This design was run with modified .lib files in place of the original ASAP7 PDK's. Gate delays, capacitances and power were changed (see the excerpt below), so these are not the results of the original ASAP7. The PDK's .lef, .gds and wire RC files are unchanged.

===== config.mk =====
export PLATFORM = asap7
export DESIGN_NAME = outmem_reader
export DESIGN_NICKNAME = d
export VERILOG_FILES = /design/src/rtl/outmem_reader.sv
export SDC_FILE = /design/constraint.sdc
export NUM_CORES = 1
export LEC_CHECK = 0
export BUFFER_PORTS_ARGS = -buffer_cell BUFx2_ASAP7_75t_R
export CAP_MARGIN = 10
export CELL_PAD_IN_SITES_DETAIL_PLACEMENT = 1
export CELL_PAD_IN_SITES_GLOBAL_PLACEMENT = 1
export CORE_AREA = 1 1 16.5 28.2
export CORNER = TC
export CTS_BUF_LIST = BUFx2_ASAP7_75t_R BUFx4_ASAP7_75t_R BUFx8_ASAP7_75t_R
export DETAILED_ROUTE_END_ITERATION = 8
export DIE_AREA = 0 0 17.5 29.2
export PLACE_DENSITY = 0.75
export REMOVE_ABC_BUFFERS = 1
export SKIP_LAST_GASP = 1
export SYNTH_ARGS = -nofsm -noshare
export SYNTH_HDL_FRONTEND = slang
export SYNTH_SLANG_ARGS = --single-unit
export TC_NLDM_LIB_FILES = /design/modified/asap7sc7p5t_AO_RVT_TT_nldm_211120.lib /design/modified/asap7sc7p5t_INVBUF_RVT_TT_nldm_220122.lib /design/modified/asap7sc7p5t_OA_RVT_TT_nldm_211120.lib /design/modified/asap7sc7p5t_SIMPLE_RVT_TT_nldm_211120.lib /design/modified/asap7sc7p5t_SEQ_RVT_TT_nldm_220123.lib
export TNS_END_PERCENT = 50

===== constraint.sdc =====
# times in ps, capacitances in fF
create_clock -name clk -period 550 [get_ports clk]
set_clock_uncertainty 10 [all_clocks]
set_input_delay 82.5 -clock clk [delete_from_list [all_inputs] [get_ports clk]]
set_output_delay 82.5 -clock clk [all_outputs]
set_load 10 [all_outputs]

===== src/rtl/outmem_reader.sv =====
// outmem_reader: drains a layer output memory (channel, row, col order) onto a valid/ready port.
// Optional build macro OUTMEM_READER_CKSUM_EN adds an XOR checksum output over the drained words.
module outmem_reader #(
  parameter int DATA_SIZE = 64,
  parameter int NUM_CH    = 32,
  parameter int OUT_DIM   = 5
) (
  input  logic                 clk,
  input  logic                 reset,
  input  logic                 start,
  input  logic                 src_valid,
  output logic [2:0][15:0]     rd_index,
  input  logic [DATA_SIZE-1:0] rd_data,
  output logic [DATA_SIZE-1:0] out_data,
  output logic                 out_valid,
  input  logic                 out_ready,
  output logic [2:0][15:0]     out_index,
  output logic                 busy,
  output logic                 done
`ifdef OUTMEM_READER_CKSUM_EN
  ,
  output logic [DATA_SIZE-1:0] cksum
`endif
);

  typedef enum logic [2:0] {
    S_IDLE = 3'd0,
    S_ARM  = 3'd1,
    S_RD   = 3'd2,
    S_CAP  = 3'd3,
    S_OUT  = 3'd4,
    S_DONE = 3'd5
  } state_t;

  localparam logic [15:0] LAST_DIM = 16'(OUT_DIM - 1);
  localparam logic [15:0] LAST_CH  = 16'(NUM_CH - 1);

  state_t      state_r;
  logic [15:0] ch_r, row_r, col_r;
  logic [15:0] ch_nxt_s, row_nxt_s, col_nxt_s;
  logic        last_word_s;
  logic        xfer_s;

  // Next read position: col fastest, wrapping into row, then into channel.
  always_comb begin
    col_nxt_s = col_r + 16'd1;
    row_nxt_s = row_r;
    ch_nxt_s  = ch_r;
    if (col_r == LAST_DIM) begin
      col_nxt_s = 16'd0;
      if (row_r == LAST_DIM) begin
        row_nxt_s = 16'd0;
        ch_nxt_s  = ch_r + 16'd1;
      end else begin
        row_nxt_s = row_r + 16'd1;
      end
    end else begin
      col_nxt_s = col_r + 16'd1;
    end
  end

  assign last_word_s = (ch_r == LAST_CH) && (row_r == LAST_DIM) && (col_r == LAST_DIM);
  assign xfer_s      = out_valid & out_ready;

  // Drain sequencer with registered handshake, address and status outputs.
  always_ff @(posedge clk or negedge reset) begin
    if (!reset) begin
      state_r   <= S_IDLE;
      ch_r      <= 16'd0;
      row_r     <= 16'd0;
      col_r     <= 16'd0;
      rd_index  <= '0;
      out_index <= '0;
      out_data  <= '0;
      out_valid <= 1'b0;
      busy      <= 1'b0;
      done      <= 1'b0;
`ifdef OUTMEM_READER_CKSUM_EN
      cksum     <= '0;
`endif
    end else begin
      case (state_r)
        S_IDLE: begin
          done <= 1'b0;
          if (start) begin
            state_r  <= S_ARM;
            busy     <= 1'b1;
            rd_index <= '0;
`ifdef OUTMEM_READER_CKSUM_EN
            cksum    <= '0;
`endif
          end
        end
        S_ARM: begin
          if (src_valid) begin
            state_r  <= S_RD;
            rd_index <= {ch_r, row_r, col_r};
          end else begin
            rd_index <= '0;
          end
        end
        S_RD: begin
          if (src_valid) begin
            state_r <= S_CAP;
          end else begin
            state_r  <= S_ARM;
            rd_index <= '0;
          end
        end
        S_CAP: begin
          if (src_valid) begin
            state_r   <= S_OUT;
            out_data  <= rd_data;
            out_index <= rd_index;
            out_valid <= 1'b1;
          end else begin
            state_r  <= S_ARM;
            rd_index <= '0;
          end
        end
        S_OUT: begin
          // An accepted word counts even if the source drops in the same cycle.
          if (xfer_s) begin
            out_valid <= 1'b0;
`ifdef OUTMEM_READER_CKSUM_EN
            cksum     <= cksum ^ out_data;
`endif
            if (last_word_s) begin
              state_r <= S_DONE;
              busy    <= 1'b0;
              done    <= 1'b1;
            end else begin
              ch_r  <= ch_nxt_s;
              row_r <= row_nxt_s;
              col_r <= col_nxt_s;
              if (src_valid) begin
                state_r  <= S_RD;
                rd_index <= {ch_nxt_s, row_nxt_s, col_nxt_s};
              end else begin
                state_r  <= S_ARM;
                rd_index <= '0;
              end
            end
          end else if (!src_valid) begin
            state_r   <= S_ARM;
            out_valid <= 1'b0;
            rd_index  <= '0;
          end
        end
        S_DONE: begin
          state_r  <= S_IDLE;
          done     <= 1'b0;
          busy     <= 1'b0;
          ch_r     <= 16'd0;
          row_r    <= 16'd0;
          col_r    <= 16'd0;
          rd_index <= '0;
        end
        default: begin
          state_r   <= S_IDLE;
          out_valid <= 1'b0;
          busy      <= 1'b0;
          done      <= 1'b0;
        end
      endcase
    end
  end

endmodule


===== asap7_excerpts/config.mk =====
# From asap7/config.mk (excerpt)
# The design's config.mk overrides what is set with ?=.
export DONT_USE_CELLS          = *x1p*_ASAP7* *xp*_ASAP7*
export DONT_USE_CELLS          += SDF* ICG*
export IO_PLACER_H             ?= M4
export IO_PLACER_V             ?= M5
export PLACE_DENSITY ?= 0.60
export MIN_ROUTING_LAYER       ?= M2
export MIN_CLK_ROUTING_LAYER   ?= M4
export MAX_ROUTING_LAYER       ?= M7

===== asap7_excerpts/tech.lef =====
# From asap7/lef/asap7_tech_1x_201209.lef (excerpt)
LAYER M1
  TYPE ROUTING ;
  DIRECTION VERTICAL ;
  PITCH 0.036 ;
  WIDTH 0.018 ;
END M1
LAYER M2
  TYPE ROUTING ;
  DIRECTION HORIZONTAL ;
  WIDTH 0.018 ;
  PITCH 0.045 0.036 ;
END M2
LAYER M3
  TYPE ROUTING ;
  DIRECTION VERTICAL ;
  PITCH 0.036 ;
  WIDTH 0.018 ;
END M3
LAYER M4
  TYPE ROUTING ;
  DIRECTION HORIZONTAL ;
  PITCH 0.048 ;
  WIDTH 0.024 ;
END M4
LAYER M5
  TYPE ROUTING ;
  DIRECTION VERTICAL ;
  PITCH 0.048 ;
  WIDTH 0.024 ;
END M5
LAYER M6
  TYPE ROUTING ;
  DIRECTION HORIZONTAL ;
  PITCH 0.064 ;
  WIDTH 0.032 ;
END M6
LAYER M7
  TYPE ROUTING ;
  DIRECTION VERTICAL ;
  PITCH 0.064 ;
  WIDTH 0.032 ;
  TYPE ROUTING ;
  DIRECTION VERTICAL ;
END M7
# From asap7/lef/asap7sc7p5t_28_R_1x_220121a.lef (excerpt)
SITE asap7sc7p5t
  CLASS CORE ;
  SIZE 0.054 BY 0.270 ;
END asap7sc7p5t

===== asap7_excerpts/setRC.tcl =====
# From asap7/setRC.tcl (excerpt)
# kohm/um and fF/um, for estimates until the routed wires are extracted.
set_layer_rc -layer M2 -resistance 4.62311E-02 -capacitance 1.84542E-01
set_layer_rc -layer M3 -resistance 3.63251E-02 -capacitance 1.53955E-01
set_layer_rc -layer M4 -resistance 2.03083E-02 -capacitance 1.89434E-01
set_layer_rc -layer M5 -resistance 1.93005E-02 -capacitance 1.71593E-01
set_layer_rc -layer M6 -resistance 1.18619E-02 -capacitance 1.76146E-01
set_layer_rc -layer M7 -resistance 1.25311E-02 -capacitance 1.47030E-01
set_wire_rc -signal -resistance 3.23151E-02 -capacitance 1.73323E-01
set_wire_rc -clock -resistance 5.13971E-02 -capacitance 1.44549E-01

===== asap7_excerpts/modified/cells.lib =====
/* Modified .lib (not the original ASAP7 values) */
/* An excerpt, not the whole library; the values are the modified ones that the flow read. It holds,
   for a selection of cell families, the type with the most instances after synthesis (run 1). It
   also covers part of the worst setup path after layout (run 1). Delay tables are given for some
   arcs of that path, cut to the rows and columns near its slews and loads. Of an arc's conditions,
   only those that set its delay on the path are kept. Further tables are examples, with their first
   few index points only. All files have the units and conditions of the first. Other cells,
   attributes and tables are omitted. */
/* /design/modified/asap7sc7p5t_AO_RVT_TT_nldm_211120.lib (modified) */
library (asap7sc7p5t_AO_RVT_TT_nldm_211120) {
  delay_model : table_lookup;
  capacitive_load_unit (1,ff);
  leakage_power_unit : "1pW";
  time_unit : "1ps";
  voltage_unit : "1V";
  nom_voltage : 0.7;
  lu_table_template (delay_template_7x7_x1) {
    variable_1 : input_net_transition;
    variable_2 : total_output_net_capacitance;
  }
  power_lut_template (power_template_7x7_x1) {
    variable_1 : input_transition_time;
    variable_2 : total_output_net_capacitance;
  }
  cell (AO21x1_ASAP7_75t_R) {
    area : 0.08748;
    leakage_power () {
      value : 191.706;
    }
    pin (Y) {
      direction : output;
      function : "(A1 * A2) + (B)";
      internal_power () {
        related_pin : "B";
        when : "(!A1 * !A2)";
        rise_power (power_template_7x7_x1) {
          index_1 ("5, 10");
          index_2 ("0.72, 1.44");
          values ( \
            "0.0838898, 0.0872546", \
            "0.080437, 0.0836117" \
          );
        }
      }
    }
    pin (A1) {
      direction : input;
      capacitance : 0.606067;
    }
    pin (A2) {
      direction : input;
      capacitance : 0.621322;
    }
    pin (B) {
      direction : input;
      capacitance : 0.622103;
    }
  }
  cell (AO221x2_ASAP7_75t_R) {
    area : 0.16038;
    pin (Y) {
      direction : output;
      function : "(A1 * A2) + (B1 * B2) + (C)";
      timing () {
        related_pin : "A2";
        timing_sense : positive_unate;
        timing_type : combinational;
        when : "(A1 * !B1 * !B2 * !C)";
        cell_rise (delay_template_7x7_x1) {
          index_1 ("40, 80, 160, 320");
          index_2 ("1.44, 2.88");
          values ( \
            "50.5825, 55.7754", \
            "60.7839, 66.2995", \
            "76.2079, 81.8794", \
            "97.9333, 104.238" \
          );
        }
      }
    }
    pin (A1) {
      direction : input;
      capacitance : 0.513772;
    }
    pin (A2) {
      direction : input;
      capacitance : 0.476476;
    }
    pin (B1) {
      direction : input;
      capacitance : 0.564139;
    }
    pin (B2) {
      direction : input;
      capacitance : 0.52834;
    }
    pin (C) {
      direction : input;
      capacitance : 0.524598;
    }
  }
}
/* /design/modified/asap7sc7p5t_INVBUF_RVT_TT_nldm_220122.lib (modified) */
library (asap7sc7p5t_INVBUF_RVT_TT_nldm_211120) {
  lu_table_template (delay_template_7x7_x1) {
    variable_1 : input_net_transition;
    variable_2 : total_output_net_capacitance;
  }
  power_lut_template (power_template_7x7_x1) {
    variable_1 : input_transition_time;
    variable_2 : total_output_net_capacitance;
  }
  cell (BUFx2_ASAP7_75t_R) {
    area : 0.0729;
    leakage_power () {
      value : 173.261;
    }
    pin (Y) {
      direction : output;
      function : "A";
      timing () {
        related_pin : "A";
        timing_sense : positive_unate;
        timing_type : combinational;
        cell_rise (delay_template_7x7_x1) {
          index_1 ("5, 10");
          index_2 ("1.44, 2.88");
          values ( \
            "16.7963, 20.0848", \
            "18.5594, 21.7788" \
          );
        }
      }
    }
    pin (A) {
      direction : input;
      capacitance : 0.464823;
    }
  }
  cell (INVx1_ASAP7_75t_R) {
    area : 0.04374;
    leakage_power () {
      value : 90.0395;
    }
    pin (Y) {
      direction : output;
      function : "!A";
      timing () {
        related_pin : "A";
        timing_sense : negative_unate;
        timing_type : combinational;
        cell_rise (delay_template_7x7_x1) {
          index_1 ("5, 10");
          index_2 ("0.72, 1.44, 2.88");
          values ( \
            "4.76593, 6.79046, 10.7471", \
            "6.00256, 8.01497, 11.9459" \
          );
        }
      }
      internal_power () {
        related_pin : "A";
        rise_power (power_template_7x7_x1) {
          index_1 ("5, 10, 20");
          index_2 ("0.72, 1.44");
          values ( \
            "0.0948293, 0.0973105", \
            "0.0906649, 0.0930056", \
            "0.0892047, 0.0906844" \
          );
        }
      }
    }
    pin (A) {
      direction : input;
      capacitance : 0.539337;
    }
  }
}
/* /design/modified/asap7sc7p5t_OA_RVT_TT_nldm_211120.lib (modified) */
library (asap7sc7p5t_OA_RVT_TT_nldm_211120) {
  lu_table_template (delay_template_7x7_x1) {
    variable_1 : input_net_transition;
    variable_2 : total_output_net_capacitance;
  }
  cell (OA21x2_ASAP7_75t_R) {
    area : 0.10206;
    leakage_power () {
      value : 398.321;
    }
    pin (Y) {
      direction : output;
      function : "(A1 * B) + (A2 * B)";
      timing () {
        related_pin : "A2";
        timing_sense : positive_unate;
        timing_type : combinational;
        cell_fall (delay_template_7x7_x1) {
          index_1 ("20, 40");
          index_2 ("5.76, 11.52");
          values ( \
            "35.5937, 45.1842", \
            "41.3535, 50.888" \
          );
        }
      }
    }
    pin (A1) {
      direction : input;
      capacitance : 0.52695;
    }
    pin (A2) {
      direction : input;
      capacitance : 0.555646;
    }
    pin (B) {
      direction : input;
      capacitance : 0.544021;
    }
  }
}
/* /design/modified/asap7sc7p5t_SIMPLE_RVT_TT_nldm_211120.lib (modified) */
library (asap7sc7p5t_SIMPLE_RVT_TT_nldm_211120) {
  lu_table_template (delay_template_7x7_x1) {
    variable_1 : input_net_transition;
    variable_2 : total_output_net_capacitance;
  }
  cell (AND2x2_ASAP7_75t_R) {
    area : 0.08748;
    leakage_power () {
      value : 178.245;
    }
    pin (Y) {
      direction : output;
      function : "(A * B)";
    }
    pin (A) {
      direction : input;
      capacitance : 0.391494;
    }
    pin (B) {
      direction : input;
      capacitance : 0.426321;
    }
  }
  cell (AND5x1_ASAP7_75t_R) {
    area : 0.11664;
    pin (Y) {
      direction : output;
      function : "(A * B * C * D * E)";
      timing () {
        related_pin : "E";
        timing_sense : positive_unate;
        timing_type : combinational;
        cell_rise (delay_template_7x7_x1) {
          index_1 ("10, 20, 40");
          index_2 ("5.76, 11.52");
          values ( \
            "62.8492, 86.8628", \
            "64.4726, 88.4782", \
            "67.0763, 91.1008" \
          );
        }
      }
    }
    pin (A) {
      direction : input;
      capacitance : 0.417518;
    }
    pin (B) {
      direction : input;
      capacitance : 0.378806;
    }
    pin (C) {
      direction : input;
      capacitance : 0.378055;
    }
    pin (D) {
      direction : input;
      capacitance : 0.37922;
    }
    pin (E) {
      direction : input;
      capacitance : 0.409069;
    }
  }
  cell (NAND2x1_ASAP7_75t_R) {
    area : 0.08748;
    leakage_power () {
      value : 103.096;
    }
    pin (Y) {
      direction : output;
      function : "(!A) + (!B)";
    }
    pin (A) {
      direction : input;
      capacitance : 0.802048;
    }
    pin (B) {
      direction : input;
      capacitance : 0.802168;
    }
  }
  cell (NAND3x1_ASAP7_75t_R) {
    area : 0.16038;
    pin (Y) {
      direction : output;
      function : "(!A) + (!B) + (!C)";
      timing () {
        related_pin : "A";
        timing_sense : negative_unate;
        timing_type : combinational;
        cell_fall (delay_template_7x7_x1) {
          index_1 ("20, 40");
          index_2 ("0.72, 1.44, 2.88");
          values ( \
            "11.9192, 15.015, 20.1105", \
            "14.7771, 19.0456, 25.8051" \
          );
        }
      }
    }
    pin (A) {
      direction : input;
      capacitance : 1.0478;
    }
    pin (B) {
      direction : input;
      capacitance : 1.02087;
    }
    pin (C) {
      direction : input;
      capacitance : 0.97848;
    }
  }
  cell (NOR2x1_ASAP7_75t_R) {
    area : 0.08748;
    leakage_power () {
      value : 203.516;
    }
    pin (Y) {
      direction : output;
      function : "(!A * !B)";
      timing () {
        related_pin : "A";
        timing_sense : negative_unate;
        timing_type : combinational;
        cell_rise (delay_template_7x7_x1) {
          index_1 ("5, 10, 20");
          index_2 ("0.72, 1.44");
          values ( \
            "12.4398, 16.2004", \
            "14.4552, 18.2454", \
            "17.655, 21.8725" \
          );
        }
      }
    }
    pin (A) {
      direction : input;
      capacitance : 0.841142;
    }
    pin (B) {
      direction : input;
      capacitance : 0.854431;
    }
  }
  cell (OR3x1_ASAP7_75t_R) {
    area : 0.08748;
    leakage_power () {
      value : 147.192;
    }
    pin (Y) {
      direction : output;
      function : "(A) + (B) + (C)";
    }
    pin (A) {
      direction : input;
      capacitance : 0.508698;
    }
    pin (B) {
      direction : input;
      capacitance : 0.475633;
    }
    pin (C) {
      direction : input;
      capacitance : 0.475879;
    }
  }
  cell (OR4x1_ASAP7_75t_R) {
    area : 0.10206;
    pin (Y) {
      direction : output;
      function : "(A) + (B) + (C) + (D)";
      timing () {
        related_pin : "B";
        timing_sense : positive_unate;
        timing_type : combinational;
        cell_fall (delay_template_7x7_x1) {
          index_1 ("5, 10, 20, 40");
          index_2 ("1.44, 2.88, 5.76");
          values ( \
            "39.9426, 46.8192, 58.2935", \
            "41.0114, 47.8703, 59.3484", \
            "43.2684, 50.1265, 61.6137", \
            "48.0803, 54.9806, 66.455" \
          );
        }
      }
    }
    pin (A) {
      direction : input;
      capacitance : 0.51271;
    }
    pin (B) {
      direction : input;
      capacitance : 0.474595;
    }
    pin (C) {
      direction : input;
      capacitance : 0.471088;
    }
    pin (D) {
      direction : input;
      capacitance : 0.48782;
    }
  }
  cell (TIEHIx1_ASAP7_75t_R) {
    area : 0.04374;
    leakage_power () {
      value : 1.15742;
    }
    pin (H) {
      direction : output;
      function : "1";
    }
  }
  cell (XNOR2x2_ASAP7_75t_R) {
    area : 0.16038;
    leakage_power () {
      value : 385.555;
    }
    pin (Y) {
      direction : output;
      function : "(A * B) + (!A * !B)";
      timing () {
        related_pin : "A";
        timing_sense : positive_unate;
        timing_type : combinational;
        when : "B";
        cell_rise (delay_template_7x7_x1) {
          index_1 ("5, 10");
          index_2 ("1.44, 2.88");
          values ( \
            "20.78, 24.287", \
            "21.8756, 25.3821" \
          );
        }
      }
    }
    pin (A) {
      direction : input;
      capacitance : 0.787851;
    }
    pin (B) {
      direction : input;
      capacitance : 0.761682;
    }
  }
}
/* /design/modified/asap7sc7p5t_SEQ_RVT_TT_nldm_220123.lib (modified) */
library (asap7sc7p5t_SEQ_RVT_TT_nldm_220123) {
  lu_table_template (delay_template_7x7) {
    variable_1 : input_net_transition;
    variable_2 : total_output_net_capacitance;
  }
  power_lut_template (passive_power_template_7x1) {
    variable_1 : input_transition_time;
  }
  cell (DFFASRHQNx1_ASAP7_75t_R) {
    area : 0.37908;
    leakage_power () {
      value : 533.827;
    }
    pin (QN) {
      direction : output;
      function : "IQN";
      timing () {
        related_pin : "CLK";
        timing_sense : non_unate;
        timing_type : rising_edge;
        cell_rise (delay_template_7x7) {
          index_1 ("10, 20");
          index_2 ("2.88, 5.76, 11.52, 23.04");
          values ( \
            "62.7266, 75.9881, 98.81, 142.053", \
            "65.8883, 79.1452, 101.986, 145.082" \
          );
        }
      }
    }
    pin (CLK) {
      direction : input;
      capacitance : 0.472157;
      internal_power () {
        when : "(!D * !RESETN * !SETN * !QN)";
        rise_power (passive_power_template_7x1) {
          index_1 ("5, 10");
          values ( \
            "0.267014, 0.264108" \
          );
        }
      }
    }
    pin (D) {
      direction : input;
      capacitance : 0.572913;
    }
    pin (RESETN) {
      direction : input;
      capacitance : 0.754586;
    }
    pin (SETN) {
      direction : input;
      capacitance : 1.10104;
    }
    ff (IQN,IQNN) {
      clear : "!SETN";
      clocked_on : "CLK";
      next_state : "!D";
      preset : "!RESETN";
    }
  }
}

The following results are with the modified .lib, not the original.
# The excerpt's cells in the synthesized netlist (run 1)
# synth_cell_usage
lib_cell	n	total_area_um2
DFFASRHQNx1	214	81.123
INVx1	213	9.317
AO21x1	146	12.772
AND2x2	86	7.523
BUFx2	73	5.322
OA21x2	72	7.348
OR3x1	72	6.299
NAND2x1	31	2.712
OR4x1	15	1.531
XNOR2x2	14	2.245
NOR2x1	13	1.137
NAND3x1	2	0.321
AND5x1	2	0.233
AO221x2	1	0.160
TIEHIx1	1	0.044
types not in the excerpt (25)	218	26.463
all cells	1173	164.550

# Slew, load and delay along the final worst setup path (run 1)
# Loads are pin plus wire capacitance. Wire resistance can move a delay away from a plain table lookup.
# layout_launch
kind	flip-flop to flip-flop
launch_clock_arrival_ps	78.7
# layout_path_arcs
lib_cell	arc	edges	input_wire_delay_ps	input_transition_ps	fanout	output_load_fF	cell_delay_ps	out_arrival_ps
DFFASRHQNx1	CLK -> QN	rise -> rise	0.0	15.3	8	6.64	80.8	159.5
AND4x1	B -> Y	rise -> rise	0.6	68.2	1	0.60	40.3	200.4
AND5x1	E -> Y	rise -> rise	0.1	14.7	2	1.63	46.3	246.8
NAND3x1	A -> Y	rise -> fall	0.1	25.0	2	1.21	14.9	261.8
OR4x1	B -> Y	fall -> fall	0.1	18.6	6	4.00	54.1	316.0
OA21x2	A2 -> Y	fall -> fall	0.3	39.4	10	9.13	46.2	362.5
NAND2x2	B -> Y	fall -> rise	0.9	37.4	27	22.97	69.5	432.9
AO221x2	A2 -> Y	rise -> rise	3.8	131.7	1	0.64	67.6	504.3
# layout_capture
arrival_ps	504.3
required_time_ps	600.5
path_slack_ps	96.2

The following results are with the modified .lib, not the original.
==> results.txt, run 1 <==
LEAKAGE -> 0.228 uW
status -> complete, but fails checks
switch share -> 48.9%
leading cell type in the layout, fill and taps excluded -> BUFx2
Starting Density -> 39.5%
final hold vios -> 1
width of the die -> 17.5 um
max cap viols -> 0
Site Rows -> 100
drt wl/cell -> 2.45 um
fin crit share -> 82.5%
Netlist Area Pre-Place -> 165 um^2
DP Area -> 192 um^2
f_max -> 2200 MHz
Setup TNS -> 0 ps
final count of pins violating max slew -> 0
Sw Pwr -> 1140 uW
Crit. path cell count -> 7
Root Driver -> BUFx8
main flop type after synthesis -> DFFASRHQNx1
CTS clk-pin slew, worst paths -> 15 ps
unrepaired setup endpoints after global routing -> no
CP max FO -> 27
CP startpoint kind -> flop
Clk pwr share -> 17.0%
minimum clock period -> 454 ps
1st-iter DRT viols -> 253
number of fill cells in the layout -> 2849
Inserted Diodes -> 0
worst-path cell with the longest stage delay -> DFFASRHQNx1
slowest stage delay, CP -> 81 ps
GRT Resource Usage Total -> 10.2%
Buffers on Ports -> 231
syn_area_per_cell -> 0.140 um^2
largest net degree at the start of global routing -> 109
clock buffer depth -> 3
final instance area -> 199 um^2
Netlist cell types -> 40
post-synthesis compound-gate area fraction -> 22.8%
postcts setup bufs -> 0
r2r worst-path depth -> 7
via/cell ratio -> 7.09
Resized cells post-CTS -> 0
H-tree level count -> 1
critical setup path kind -> flop to flop
CP Buf/Inv Count -> 0
PwrDens -> 11700 nW/um^2
Rel. slew slack -> 9.40%
CTS tree -> done
number of synthesis warnings -> 1
actual slew at the worst max-slew pin -> 290 ps
CTS Buf Count -> 28
area of the multi-input gates -> 67.3 um^2
Min-Delay Path Class -> primary input to asynchronous set/reset pin
die height -> 29.2 um
Final #Nets -> 1653
first-pass GRT wire length -> 6730 um
final count of negative-setup-slack endpoints -> 0
gpl congestion -> 0.574
I/O pins -> 232
Simple-Gate Fraction of Synth Area -> 16.5%
area share of the largest cell type after synthesis -> 49.3%
CTS Hold Buffers Added -> 0
area of the core -> 417 um^2
layout cell share with drive strength beyond 1 -> 32.5%
largest family of logic cells by synthesized area -> compound AO/OA/AOI/OAI gates
Clock Latency Late Sink -> 81 ps
hpwl dp -> 3190 um
most frequent cells in the layout -> 230 x BUFx2, 214 x DFFASRHQNx1, 214 x TIEHIx1
drc violations -> 0
Layout area overhead -> 21.0%
Max rail drop VDD -> 0.00474 V
wirelength, routed -> 4420 um
main area contributors after synthesis -> DFFASRHQNx1 49%, AO21x1 7.8%, INVx1 5.7%
area leader, netlist -> DFFASRHQNx1
Arrival @ worst endpoint -> 504 ps
failing checks -> hold timing
post-synthesis cell count -> 1173
crit-path cells -> AND4x1 -> AND5x1 -> NAND3x1 -> OR4x1 -> OA21x2 -> NAND2x2 -> AO221x2
First-pass DRT Iterations -> 4
FFs w/ async S/R, synth -> 100%
XOR/XNOR share of the synthesized area -> 1.66%
dpl ws -> 95.9 ps
Reg power frac -> 30.9%
Reg area -> 81.1 um^2
vias post-DR -> 12790
internal power -> 1190 uW
vias in the first global route -> 12030
Final ANT Viol Nets -> 0
CP delay by family, top -> simple AND/OR/NAND/NOR gates
grt total ovfl -> 0
DIE AREA -> 511 um^2
Setup crit end kind -> flop
post-synthesis adder-cell area fraction -> 0%
register bit total from synthesis -> 214
final hold slack -> -4.81 ps
utilization of the core after routing -> 47.8%
required time worst endpoint -> 601 ps
clk sinks -> 214
register area share after synthesis -> 49.3%
final setup margin -> 96.2 ps
Logic pwr share -> 52.1%
-- cells by family after synthesis --
| logic type | after synthesis |
|---|---|
| AND/OR/NAND/NOR | 291 |
| XOR/XNOR | 17 |
| AO/OA/AOI/OAI | 351 |
| other | 1 |
| flip-flops | 214 |
| buffers and inverters | 299 |
-- flip-flops by register name, summed over array words and instances (netlist names) --
signal	flops
busy	1
ch_r	16
col_r	16
done	1
out_data	64
out_index	48
out_valid	1
rd_index	48
row_r	16
state_r	3
-- layout make-up --
class / count / area share, %
flip-flops and latches: 214 / 40.7
multi-input cells: 659 / 33.8
repair buffers: 254 / 9.65
tie cells: 214 / 4.70
inverters: 213 / 4.68
clock buffers: 42 / 3.21
well taps: 200 / 2.93
clock inverters: 9 / 0.300
-- synthesized netlist by cell type (all sizes together), types with 4 or more instances --
master	instances
OA21	72
NOR2	13
OR5	8
AOI21	4
OR2	12
OAI22	9
BUF	86
XNOR2	14
AO21	147
AND3	25
AND5	4
AND4	18
OAI21	35
NAND2	34
OR3	73
INV	213
AO32	36
OR4	16
DFFASRHQN	214
OA211	7
AO221	25
AO222	9
AND2	86
-- path summary, 6_finish.rpt --
path / to / slack (ps) / startpoint
max: rd_index[15] / 96 / row_r[8]
max in group asynchronous: out_data[47] / 353 / reset
min reg2reg: rd_index[33] / 46 / rd_index[33]
min: out_index[12] / -5 / reset
min in group clk: out_data[13] / 35 / rd_data[13]
max reg2reg: rd_index[15] / 96 / row_r[8]
-- through the flow --
stage	total power [uW]	std cells
6_report	2330	1805
3_3_place_gp	1940	1754
5_1_grt	2410	1805
4_1_cts	2350	1805
2_1_floorplan	1660	1300
3_5_place_dp	1950	1754
-- metal layers --
metal	part of all wire, %	track usage [%]	vias to the layer above	routed length [um]
M1	-	-	4577	-
M2	34	22.1	7304	1490
M3	52	22.5	796	2310
M4	11	2.21	113	486
M5	2.9	2.32	0	126
M6	0	0	0	0
M7	0	0	-	0
-- power groups by stage --
stage	clock network, uW	registers [uW]	logic, uW
after floorplan	0	731	929
final	397	721	1210
after CTS	403	722	1220
after global routing	419	731	1260
after detailed placement	0	731	1220
after global placement	0	726	1210
Power figures use the tool's default switching activity.
==> inputs of run 2 (changes only) <==
- clock period: 550 -> 440 ps (I/O delays scaled with it)
The following results are with the modified .lib, not the original.
==> results.txt, run 2 (same netlist as run 1, synthesis figures left out) <==
most frequent cells in the layout -> 232 x BUFx2, 214 x DFFASRHQNx1, 214 x TIEHIx1
M2 wire length -> 1540 um
grt total ovfl -> 0
fin crit share -> 96.9%
Top Metal Used -> M5
First-pass DRT Iterations -> 4
PwrDens -> 14500 nW/um^2
I/O pins -> 232
Starting Density -> 39.5%
layout cell share with drive strength beyond 1 -> 33.9%
via/cell ratio -> 7.03
status -> finished clean
Clock Latency Late Sink -> 81 ps
Non-Filler Instances -> 1839
final setup margin -> 13.8 ps
Final #Nets -> 1688
H-tree level count -> 1
M3 WL -> 2360 um
final hold vios -> 0
Layout area overhead -> 23.1%
worst-path cell with the longest stage delay -> NAND2x2
slowest stage delay, CP -> 71 ps
Final ANT Viol Nets -> 0
CP most frequent cell -> NAND2x2
actual slew at the worst max-slew pin -> 193 ps
max cap viols -> 0
width of the die -> 17.5 um
CTS Buf Count -> 28
largest net degree at the start of global routing -> 76
crit-path cells -> AND4x1 -> AND5x2 -> NAND2x2 -> OR4x1 -> OA21x2 -> NAND2x2 -> AO221x2
Root Driver -> BUFx8
DIE AREA -> 511 um^2
overall power -> 2940 uW
1st-iter DRT viols -> 250
register with the most flip-flops -> out_data
placed cells -> 1787
biggest regs -> out_data: 64 flops, out_index: 48 flops, rd_index: 48 flops
area of the core -> 417 um^2
CTS tree -> done
leading cell type in the layout, fill and taps excluded -> BUFx2
CTS clk-pin slew, worst paths -> 14 ps
vias in the first global route -> 12030
Buffers on Ports -> 231
Inserted Diodes -> 0
required time worst endpoint -> 490 ps
f_max -> 2350 MHz
Arrival @ worst endpoint -> 477 ps
Rel. slew slack -> 39.6%
CP startpoint kind -> flop
number of fill cells in the layout -> 2840
final hold slack -> 2.84 ps
die height -> 29.2 um
Setup crit end kind -> flop
Max rail drop VDD -> 0.00576 V
unrepaired setup endpoints after global routing -> no
wirelength, routed -> 4500 um
drt wl/cell -> 2.45 um
final count of negative-setup-slack endpoints -> 0
gpl congestion -> 0.593
postcts setup bufs -> 0
M4 wire length -> 491 um
final count of pins violating max slew -> 0
Min-Delay Path Class -> primary input to asynchronous set/reset pin
first-pass GRT wire length -> 6830 um
hpwl dp -> 3310 um
max reg flops -> 64
minimum clock period -> 426 ps
CP max FO -> 27
clk sinks -> 214
critical setup path kind -> flop to flop
vias post-DR -> 12922
LEAKAGE -> 0.236 uW
drc violations -> 0
Site Rows -> 100
GRT Resource Usage Total -> 10.3%
clock buffer depth -> 3
Resized cells post-CTS -> 0
dpl ws -> 14.9 ps
-- run 2: final timing paths --
| path | cells past startpoint | to | start | slack [ps] |
|---|---|---|---|---|
| max | 7 | rd_index[15] | col_r[6] | 14 |
| min | 3 | out_index[12] | reset | 3 |
| max reg2reg | 7 | rd_index[15] | col_r[6] | 14 |
| min reg2reg | 1 | rd_index[33] | rd_index[33] | 46 |
| max in group asynchronous | 4 | out_data[60] | reset | 255 |
| min in group clk | 3 | out_data[47] | rd_data[47] | 18 |
-- run 2: area by class of cell --
type,count,area [um^2],share of cell area [%]
clock buffer,41,6.30,3.11
timing repair buffer,289,22.5,11.1
clock inverter,9,0.802,0.396
multi-input combinational,659,67.3,33.2
tie,214,9.36,4.62
inverter,213,9.32,4.60
tap,200,5.83,2.88
sequential,214,81.1,40.0
-- run 2: per-stage QoR --
stage / utilization, % / setup TNS [ps] / area (um^2)
after global routing: 48.6 / 0 / 203
after global placement: 46.8 / 0 / 195
after CTS: 48.6 / 0 / 203
after floorplan: - / -30972 / 167
after detailed placement: 46.8 / 0 / 195
final: 48.6 / 0 / 203
-- run 2: what timing repair did --
item	4_1_cts	5_1_grt
setup endpoints to repair	0	0
hold endpoints to repair	67	9
hold buffers	1	1
-- run 2: worst max-delay path: cells and delay by family, from the launching register on --
kind             cells  cell delay (ps)
flip-flops           1               55
AND/OR/NAND/NOR      5              222
AO/OA/AOI/OAI        2              115
-- run 2: power by group --
group / total, uW / switching [uW] / leakage, uW / internal [uW]
Clock: 489 / 209 / 0.0116 / 280
Combinational: 1590 / 1140 / 0.160 / 444
Sequential: 866 / 79.6 / 0.0640 / 786
-- run 2: routing by layer --
layer	up-vias	track usage, %
M4	111	2.43
M2	7345	22.5
M6	0	0
M1	4646	-
M7	-	0
M5	0	2.15
M3	820	23.0
==> inputs of run 3 (changes only) <==
- CORE_AREA: 1 1 16.5 28.2 -> 1 1 15.4 26.4
- CTS_CLUSTER_SIZE: not set -> 40
- DIE_AREA: 0 0 17.5 29.2 -> 0 0 16.4 27.4
- PLACE_DENSITY: 0.75 -> 0.85
The following results are with the modified .lib, not the original.
==> results.txt, run 3 (same netlist as run 1, synthesis figures left out) <==
status -> finished clean
placed cells -> 1770
final count of pins violating max slew -> 0
dpl ws -> 18.8 ps
Logic pwr share -> 54.2%
CP delay by family, top -> simple AND/OR/NAND/NOR gates
Max rail drop VDD -> 0.00445 V
leading cell type in the layout, fill and taps excluded -> BUFx2
M2 wire length -> 1400 um
FF-to-FF setup slack -> 16 ps
internal power -> 1490 uW
hpwl dp -> 3290 um
reg-to-reg endpoint -> rd_index[7]
vias in the first global route -> 12336
Rel. slew slack -> 17.7%
Non-Filler Instances -> 1822
CP startpoint -> col_r[1]
I/O pins -> 232
clock buffer depth -> 3
M3 WL -> 2360 um
Final ANT Viol Nets -> 0
1st-iter DRT viols -> 373
Buffers on Ports -> 231
Root Driver -> BUFx8
CTS clk-pin slew, worst paths -> 15 ps
CP max FO -> 13
Crit. path cell count -> 7
M4 wire length -> 569 um
Clk pwr share -> 15.9%
width of the die -> 16.4 um
RR Startpoint -> col_r[1]
number of fill cells in the layout -> 2634
die height -> 27.4 um
actual slew at the worst max-slew pin -> 263 ps
H-tree level count -> 1
First-pass DRT Iterations -> 4
CTS tree -> done
CP endpoint -> rd_index[7]
drt wl/cell -> 2.45 um
max reg flops -> 64
final hold vios -> 0
GRT Resource Usage Total -> 11.7%
wirelength, routed -> 4460 um
max cap viols -> 0
required time worst endpoint -> 490 ps
Final #Nets -> 1685
biggest regs -> out_data: 64 flops, out_index: 48 flops, rd_index: 48 flops
drc violations -> 0
CP Buf/Inv Count -> 0
critical setup path kind -> flop to flop
grt total ovfl -> 0
f_max -> 2360 MHz
final setup margin -> 15.8 ps
Inserted Diodes -> 0
CP most frequent cell -> NAND2x2
Min-Delay Path Class -> primary input to asynchronous set/reset pin
unrepaired setup endpoints after global routing -> no
Starting Density -> 45.6%
LEAKAGE -> 0.234 uW
Site Rows -> 93
Resized cells post-CTS -> 0
PwrDens -> 14500 nW/um^2
Layout area overhead -> 22.3%
Top Metal Used -> M6
Sw Pwr -> 1440 uW
final count of negative-setup-slack endpoints -> 0
crit-path cells -> AND4x1 -> AND5x2 -> NAND2x2 -> OR4x1 -> OA211x2 -> NAND2x2 -> AO221x1
Clock Latency Late Sink -> 81 ps
vias post-DR -> 13100
slowest stage delay, CP -> 70 ps
CP startpoint kind -> flop
layout cell share with drive strength beyond 1 -> 33.8%
minimum clock period -> 424 ps
Arrival @ worst endpoint -> 474 ps
fin crit share -> 96.4%
worst-path cell with the longest stage delay -> DFFASRHQNx1
Reg power frac -> 29.8%
via/cell ratio -> 7.19
r2r worst-path depth -> 7
largest net degree at the start of global routing -> 98
switch share -> 49.2%
clk sinks -> 214
most frequent cells in the layout -> 233 x BUFx2, 214 x DFFASRHQNx1, 214 x TIEHIx1
area of the core -> 361 um^2
register with the most flip-flops -> out_data
first-pass GRT wire length -> 6820 um
CTS Buf Count -> 27
DIE AREA -> 449 um^2
Setup crit end kind -> flop
gpl congestion -> 0.618
-- run 3: changes by cell type in the layout (fill, tap and decap cells not counted) --
cell / change
BUFx8: -2
BUFx3: -2
BUFx2: +1
INVx3: +4
BUFx6f: -1
BUFx4: -3
CKINVDCx5p33: -1
INVx2: +1
-- run 3: how the worst min path moves through the flow --
stage | start | to | slack (ps)
after CTS | reset | rd_index[11] | 6
final | reset | rd_index[11] | 4
after global routing | reset | rd_index[11] | 3
after detailed placement | rd_index[33] | rd_index[33] | 46
after floorplan | reset | busy | 36
after global placement | rd_index[33] | rd_index[33] | 46
-- run 3: area by class of cell --
type | count | area (um^2) | share of cell area [%]
multi-input combinational | 659 | 67.3 | 33.4
tie | 214 | 9.36 | 4.65
clock inverter | 13 | 0.831 | 0.413
tap | 186 | 5.42 | 2.69
timing repair buffer | 287 | 22.3 | 11.1
clock buffer | 36 | 5.64 | 2.80
inverter | 213 | 9.32 | 4.63
sequential | 214 | 81.1 | 40.3
-- run 3: power by group through the flow --
stage | clock [uW] | combinational [uW] | sequential (uW)
floorplan | 0 | 1160 | 913
global placement | 0 | 1570 | 879
detailed placement | 0 | 1580 | 885
CTS | 470 | 1590 | 874
global route | 490 | 1640 | 883
finish | 466 | 1590 | 873
-- run 3: worst min-delay path: stages --
cell	delay (ps)
BUFx2	13
BUFx2	16
BUFx6f	25
-- run 3: routing by layer --
layer / up-vias / track usage (%)
M2: 7452 / 25.4
M1: 4640 / -
M3: 880 / 26.1
M7: - / 0
M5: 2 / 2.64
M6: 0 / 0
M4: 126 / 2.66
-- run 3: what timing repair did --
item,CTS,global route
endpoints found under the setup margin,0,0
setup buffers,0,0
endpoints found under the hold margin,18,0
hold buffers,3,0
-- run 3: through the flow --
stage	cell area [um^2]	util [%]	setup TNS (ps)	total power (uW)	hold slack, ps
5_1_grt	201	55.8	0	3010	2.90
6_report	201	55.8	0	2930	3.97
3_5_place_dp	195	54.0	0	2470	46.5
2_1_floorplan	167	-	-30972	2080	36.1
3_3_place_gp	195	54.0	0	2450	45.6
4_1_cts	201	55.8	0	2930	6.12
